File: src/rtl/nibble_serial_addsub.sv
// Nibble-serial adder/subtractor: one 4-bit slice per cycle, LSB slice first,
// behind valid/ready handshakes on both the operand and the result side.
module nibble_serial_addsub #(
  parameter int NIBBLES = 4
) (
  input  logic                   clk,
  input  logic                   rst_n,
  input  logic                   in_valid,
  output logic                   in_ready,
  input  logic [4*NIBBLES-1:0]   a,
  input  logic [4*NIBBLES-1:0]   b,
  input  logic                   mode,
  input  logic                   cin,
  output logic                   out_valid,
  input  logic                   out_ready,
  output logic [4*NIBBLES-1:0]   s,
  output logic                   cout,
  output logic                   ovf,
  output logic                   busy
);

  localparam int DATA_W = 4 * NIBBLES;
  localparam int CNT_W  = (NIBBLES > 1) ? $clog2(NIBBLES) : 1;

  typedef enum logic [1:0] {IDLE, RUN, DONE} state_t;

  state_t              state, state_nxt;
  logic [DATA_W-1:0]   a_p0, b_p0;
  logic                mode_p0;
  logic                carry_p0;
  logic [CNT_W-1:0]    cnt_p0;
  logic                accept;
  logic                last_slice;
  logic [3:0]          a_sl, b_sl;
  logic [5:0]          slice_res;

  // Returns {carry into slice MSB, carry out, 4-bit sum}.
  function automatic logic [5:0] slice_add(input logic [3:0] x, input logic [3:0] y,
                                           input logic c);
    logic [3:0] lo;
    logic [4:0] full;
    lo   = {1'b0, x[2:0]} + {1'b0, y[2:0]} + {3'b000, c};
    full = {1'b0, x} + {1'b0, y} + {4'b0000, c};
    return {lo[3], full};
  endfunction

  assign in_ready   = (state == IDLE);
  assign out_valid  = (state == DONE);
  assign busy       = (state == RUN);
  assign accept     = in_valid && in_ready;
  assign last_slice = (cnt_p0 == CNT_W'(NIBBLES - 1));

  assign a_sl      = a_p0[{cnt_p0, 2'b00} +: 4];
  assign b_sl      = mode_p0 ? ~b_p0[{cnt_p0, 2'b00} +: 4] : b_p0[{cnt_p0, 2'b00} +: 4];
  assign slice_res = slice_add(a_sl, b_sl, carry_p0);

  always_comb begin
    state_nxt = state;
    case (state)
      IDLE:    if (in_valid) state_nxt = RUN;
      RUN:     if (last_slice) state_nxt = DONE;
      DONE:    if (out_ready) state_nxt = IDLE;
      default: state_nxt = IDLE;
    endcase
  end

  always_ff @(posedge clk or negedge rst_n) begin
    if (!rst_n) state <= IDLE;
    else        state <= state_nxt;
  end

  // Stage p0: operand capture on accept; operands are frozen until the next accept.
  always_ff @(posedge clk) begin
    if (accept) begin
      a_p0    <= a;
      b_p0    <= b;
      mode_p0 <= mode;
    end
  end

  // Stage p1: serial slice datapath writing the result in place.
  always_ff @(posedge clk or negedge rst_n) begin
    if (!rst_n) begin
      s        <= '0;
      cout     <= 1'b0;
      ovf      <= 1'b0;
      carry_p0 <= 1'b0;
      cnt_p0   <= '0;
    end else if (accept) begin
      carry_p0 <= mode ? 1'b1 : cin;
      cnt_p0   <= '0;
    end else if (state == RUN) begin
      s[{cnt_p0, 2'b00} +: 4] <= slice_res[3:0];
      carry_p0                <= slice_res[4];
      cnt_p0                  <= last_slice ? '0 : cnt_p0 + 1'b1;
      if (last_slice) begin
        cout <= slice_res[4];
        ovf  <= slice_res[5] ^ slice_res[4];
      end
    end
  end

endmodule

File: config.mk
export PLATFORM = ihp-sg13g2
export DESIGN_NAME = nibble_serial_addsub
export DESIGN_NICKNAME = d
export VERILOG_FILES = /design/src/rtl/nibble_serial_addsub.sv
export SDC_FILE = /design/constraint.sdc
export NUM_CORES = 1
export LEC_CHECK = 0
export ABC_AREA = 1
export BUFFER_PORTS_ARGS = -buffer_cell sg13g2_buf_4
export CORE_UTILIZATION = 50
export DETAILED_ROUTE_END_ITERATION = 10
export GPL_ROUTABILITY_DRIVEN = 1
export PLACE_DENSITY = 0.75
export SLEW_MARGIN = 20
export SYNTH_ARGS = -nofsm -noshare
export SYNTH_HDL_FRONTEND = slang
export SYNTH_SLANG_ARGS = --single-unit
export TNS_END_PERCENT = 20
File: constraint.sdc
create_clock -name clk -period 1.88 [get_ports clk]
set_input_delay 0.376 -clock clk [delete_from_list [all_inputs] [get_ports clk]]
set_output_delay 0.376 -clock clk [all_outputs]
set_load 0.01 [all_outputs]
==> run_results.csv, run 1 <==
group,metric,value,unit
logic_synthesis,synthXorXnorAreaFrac,0.02157,
placement,numPortBuffers,58,
floorplan,n_tap_cell,0,
critical_path,crit_chain,"nand2_2, nor2b_1, a21oi_2, nand3_1, nand2_1, nand2b_2, nand2_2, o21ai_1, nand2_2, nand2_2, xor2_1, a21oi_1",
logic_synthesis,synth.distinct_cells,25,
finish,drive_gt1_frac,0.2370,
floorplan,die_area,0.01744,mm^2
clock_tree,clockRootBuffer,"buf_4",
finish,nFillCells,476,
finish,instances_no_fill,346,
finish,syn2layout_area_growth,24.58,%
clock_tree,clk_pin_slew,50,ps
logic_synthesis,ys_seq_elements,56,
critical_path,critical-path-max-stage-delay,340,ps
clock_tree,cts_tree,"built",
critical_path,crit_required,1980,ps
logic_synthesis,synth.area.mux_share,0.1156,
min_path,timing.hold.worst.class,"register to register",
floorplan,core,0.009117,mm^2
logic_synthesis,synth_top_area_cell,"dfrbpq_1",
critical_path,cp-start-kind,"register",
clock_tree,postCtsSetupRepairBufs,0,
routing,routedLengthmetal2,4.168,mm
clock_tree,clk_latency,230,ps
placement,place_hpwl,6.674,mm
logic_synthesis,synth.cell_area,0.004710,mm^2
critical_path,cp-end-kind,"register",
finish,diodes,0,
logic_synthesis,yosys.area.top_type_share,0.5825,
sta,rsz0062_at_grt,"no",
floorplan,die_h,132.1,um
routing,wire_per_inst,23.10,um
sta,finalSetupViolCount,0,
logic_synthesis,synth_comb_area_leader,"simple AND/OR/NAND/NOR gates",
logic_synthesis,yosysMostFrequentCell,"dfrbpq_1",
sta,max_slew_margin,0.8634,
clock_tree,ctsHtreeMaxLevel,3,
global_route,antenna_found_initial,0,
finish,stdcell_area,0.005868,mm^2
global_route,grt.overflow.total,0,
finish,nets,386,
clock_tree,cts_sinks,56,
sta,drv_fanout,0,
clock_tree,post_cts_resize_count,0,
critical_path,crit_arrival,1730,ps
logic_synthesis,synth_cells,243,
routing,remaining_drc_errors,0,
logic_synthesis,ys_warn_count,1,
sta,fin_tns_setup,0,ps
sta,whs,302.8,ps
floorplan,initial_core_util,0.5166,
sta,skew,4.412,ps
logic_synthesis,synth-compound-area-share,0.08200,
clock_tree,cts_buffer_depth,2,
floorplan,fp.dieW,132.1,um
routing,wl_metal4,77,um
global_route,grt_max_degree,9,
placement,place_area,0.005737,mm^2
global_route,grt_pass1_wl,12.55,mm
placement,gp_congestion,0.4820,
clock_tree,cts_hold_buf,0,
logic_synthesis,synth_seq_area_share,0.5825,
routing,vias,1794,
clock_tree,numCtsBuffers,9,
sta,hold_viol,0,
sta,clock.fmax,613.4,MHz
global_route,grt_usage,0.06575,
sta,period_needed,1630,ps
routing,vias_per_cell,5.185,
logic_synthesis,netlist_top_cells_area,"dfrbpq_1 58%, mux2_1 12%, nand2_1 5.1%, nor2_1 4.6%, a21oi_1 4.4%",
placement,place_inst,337,
routing,routed_wl,7.993,mm
floorplan,rows,25,
routing,ant_nets,0,
job,drv_cap,0,
critical_path,cp_max_fo,8,
logic_synthesis,synth_ff_type,"dfrbpq_1",
logic_synthesis,synth-simple-area-share,0.1487,
global_route,grt_pass1_vias,1963,
critical_path,critical_path_class,"register to register",
routing,first_pass_iters,4,
floorplan,top_level_ports,59,
critical_path,cp_slowest_cell,"dfrbpq_1",
critical_path,crit_buf_inv,0,
sta,drv_slew,0,
logic_synthesis,netlist_top_cells_count,"56 x dfrbpq_1, 33 x nand2_1, 30 x mux2_1, 30 x nor2_1, 23 x a21oi_1",
critical_path,cpMostUsedCell,"nand2_2",
sta,period_share,0.8672,
logic_synthesis,synth.avg_cell_area,19.38,um^2
outcome,status,"finished clean",
critical_path,path_delay_family,"simple AND/OR/NAND/NOR gates",
routing,wl_metal3,3.747,mm
sta,worst_pin_slew,342.5,ps
routing,initialDrtViolationCount,68,
[cell usage in the layout (no fill, tap or decap), drive strengths merged]
master and instances:
tiehi 33, o21ai 8, nor2b 3, dfrbpq 56, xor2 3, nor2 33
a22oi 7, nand4 1, inv 15, nor3 1, a21oi 25, mux2 30
or2 1, buf 78, nand3 6, nand2 40, nand2b 2, xnor2 4
[flip-flops by register name, indices dropped and copies added (netlist names)]
signal,cells
cnt_p0,2
carry_p0,1
mode_p0,1
cout,1
state,2
ovf,1
b_p0,16
s,16
a_p0,16
[per-stage QoR]
step | utilization | worst slack, ps
final | 0.6436 | 249.7
after global routing | 0.6436 | 82.42
after CTS | 0.6436 | 259.5
after detailed placement | 0.6293 | 269.7
after global placement | 0.6293 | 369.4
after floorplan | - | 537.8
[final cells by class]
type / count / area [um^2] / area share
flip-flops and latches: 56 / 2743 / 0.4675
clock buffers: 9 / 130.6 / 0.02226
tie cells: 33 / 239.5 / 0.04082
repair buffers: 69 / 921.7 / 0.1571
multi-input cells: 164 / 1733 / 0.2953
inverters: 15 / 99.79 / 0.01701
[layer usage]
layer | share of wire | vias to the layer above | global-route usage
Metal3 | 0.47 | 10 | 0.1059
Metal5 | 0 | - | 0
Metal1 | - | 1028 | -
Metal4 | 0.0096 | 0 | 0.0008132
Metal2 | 0.52 | 756 | 0.1635
[worst paths after layout]
kind                       startpoint  endpoint  slack, ps  cells after the start
setup / recovery            cnt_p0[1]      s[3]        250                     12
hold / removal                b_p0[0]   b_p0[0]        300                      2
hold reg to reg               b_p0[0]   b_p0[0]        300                      2
min in group asynchronous       rst_n     s[10]        340                      1
setup reg to reg            cnt_p0[1]      s[3]        250                     12
max in group asynchronous       rst_n      s[7]       1110                      3
[worst register-to-register path: stages, from the launching register on]
cell and delay [ps]:
dfrbpq_1 340, nand2_2 180, nor2b_1 110, a21oi_2 50
nand3_1 70, nand2_1 70, nand2b_2 40, nand2_2 60
o21ai_1 170, nand2_2 90, nand2_2 50, xor2_1 170
a21oi_1 100
[cell families after synthesis]
kind of cell	after synthesis
other cells	1
buf+inv	22
simple gates	87
mux	30
compound gates	40
flops	56
xor+xnor	7
Power of run 1 is not shown: default switching activity piles up to over one toggle a cycle in this logic, so the estimate is an artifact.
==> inputs of run 2 (changes only) <==
- CAP_MARGIN: unset -> 0
- clock period: 1.88 -> 1.7 ns (I/O delays scaled with it)
==> run_results.csv, run 2 (synthesis gave the netlist of run 1 again) <==
group,metric,value,unit
outcome,status,"finished clean",
routing,vias_per_cell,5.243,
sta,fin_tns_setup,0,ps
sta,worst_pin_slew,329.8,ps
critical_path,cp-end-kind,"register",
clock_tree,cts_buffer_depth,2,
routing,first_pass_iters,4,
global_route,grt_pass1_vias,1983,
floorplan,top_level_ports,59,
finish,nFillCells,450,
global_route,grtUsagemetal2,0.1559,
floorplan,die_area,0.01744,mm^2
clock_tree,cts_tree,"built",
global_route,grt_util_metal3,0.1076,
sta,period_needed,1500,ps
global_route,grt_use_metal4,0,
min_path,hold_path_startpoint,"a[5]",
finish,nets,386,
placement,gp_congestion,0.4816,
global_route,grt_pass1_wl,12.30,mm
clock_tree,clk_pin_slew,50,ps
routing,routedLengthmetal2,3.881,mm
sta,finalSetupViolCount,0,
floorplan,core,0.009117,mm^2
clock_tree,numCtsBuffers,9,
finish,reg_top3,"a_p0: 16 flops, b_p0: 16 flops, s: 16 flops",
routing,wl_metal3,3.658,mm
critical_path,crit_required,1800,ps
sta,worst_slack,199.8,ps
placement,place_area,0.005730,mm^2
global_route,grt_max_degree,9,
sta,drv_slew,0,
placement,place_ws,126.2,ps
finish,syn2layout_area_growth,24.77,%
sta,rsz0062_at_grt,"no",
sta,clock.fmax,666.6,MHz
global_route,grt_busiest_layer,"Metal2",
sta,skew,4.094,ps
routing,ant_nets,0,
floorplan,die_h,132.1,um
routing,routed_wl,7.637,mm
sta,hold_viol,0,
global_route,grt_usage,0.06441,
clock_tree,cts_hold_buf,0,
clock_tree,ctsHtreeMaxLevel,3,
critical_path,cp_max_fo,8,
routing,vias,1814,
placement,place_hpwl,6.372,mm
critical_path,critical_path_class,"register to register",
sta,period_share,0.8825,
critical_path,r2r-start,"cnt_p0[1]",
routing,wl_metal4,73,um
finish,drive_gt1_frac,0.2457,
clock_tree,cts_sinks,56,
critical_path,reg2reg_depth,12,
min_path,timing.hold.worst.class,"input pin to register",
clock_tree,clockRootBuffer,"buf_4",
finish,diodes,0,
job,drv_cap,0,
routing,wire_per_inst,22.07,um
floorplan,initial_core_util,0.5166,
finish,stdcell_area,0.005877,mm^2
routing,initialDrtViolationCount,95,
finish,final_common_cell,"buf_4",
min_path,hold_end,"a_p0[5]",
critical_path,crit_arrival,1600,ps
floorplan,n_tap_cell,0,
floorplan,rows,25,
sta,max_slew_margin,0.8685,
critical_path,rrSetupSlack,200,ps
critical_path,r2r-end,"s[3]",
sta,drv_fanout,0,
global_route,antenna_found_initial,0,
floorplan,fp.dieW,132.1,um
clock_tree,clk_latency,230,ps
routing,remaining_drc_errors,0,
global_route,grt.overflow.total,0,
min_path,min_path_cells,3,
critical_path,cp-start-kind,"register",
placement,numPortBuffers,58,
finish,mostFrequentLayoutCells,"67 x buf_4, 54 x dfrbpq_1, 33 x nand2_1, 33 x tiehi",
run 2: cell count changes in the layout (fill, tap and decap cells not counted):
cell | previous run | this run
dfrbpq_2 | 0 | 2
dfrbpq_1 | 56 | 54
a21oi_1 | 23 | 22
a21oi_2 | 2 | 3
run 2: area by class of cell:
class	count	area, um^2	share of cell area
clock buffer	9	130.6	0.02223
timing repair buffer	69	921.7	0.1568
sequential	56	2747	0.4674
multi-input combinational	164	1738	0.2958
tie	33	239.5	0.04075
inverter	15	99.79	0.01698
run 2: worst max-delay path by stage:
stage,from,slack [ps],depth (start not counted),end
after floorplan,cnt_p0[1],360,13,s[11]
after global placement,cnt_p0[1],190,12,s[3]
after detailed placement,cnt_p0[1],130,12,s[3]
after CTS,cnt_p0[1],110,12,s[3]
after global routing,cnt_p0[1],3,12,s[7]
final,cnt_p0[1],200,12,s[3]
run 2: metal layers:
| layer | share of wire | up-vias |
|---|---|---|
| Metal5 | 0.0031 | - |
| Metal4 | 0.0096 | 2 |
| Metal3 | 0.48 | 17 |
| Metal2 | 0.51 | 768 |
| Metal1 | - | 1027 |
run 2: critical path: stages, from the launching register on:
cell,delay (ps)
dfrbpq_2,270
inv_8,40
nand2_2,50
nor2_1,40
nor2_1,90
nand3_1,140
a21oi_2,120
a21oi_2,50
o21ai_1,160
nand2_2,90
nand2_2,50
xor2_1,170
a21oi_1,100
run 2: what timing repair did:
action / CTS / global route
resized for setup: 0 / 3
setup endpoints to repair: 0 / 9
setup buffers: 0 / 1
run 2: per-stage QoR:
stage | utilization | hold WS, ps | std cells
2_1_floorplan | - | 269.1 | 275
5_1_grt | 0.6446 | 252.3 | 346
3_3_place_gp | 0.6285 | 286.6 | 336
6_report | 0.6446 | 286.1 | 346
4_1_cts | 0.6428 | 271.2 | 345
3_5_place_dp | 0.6285 | 287.8 | 336
Power of run 2 is left out for the same reason.
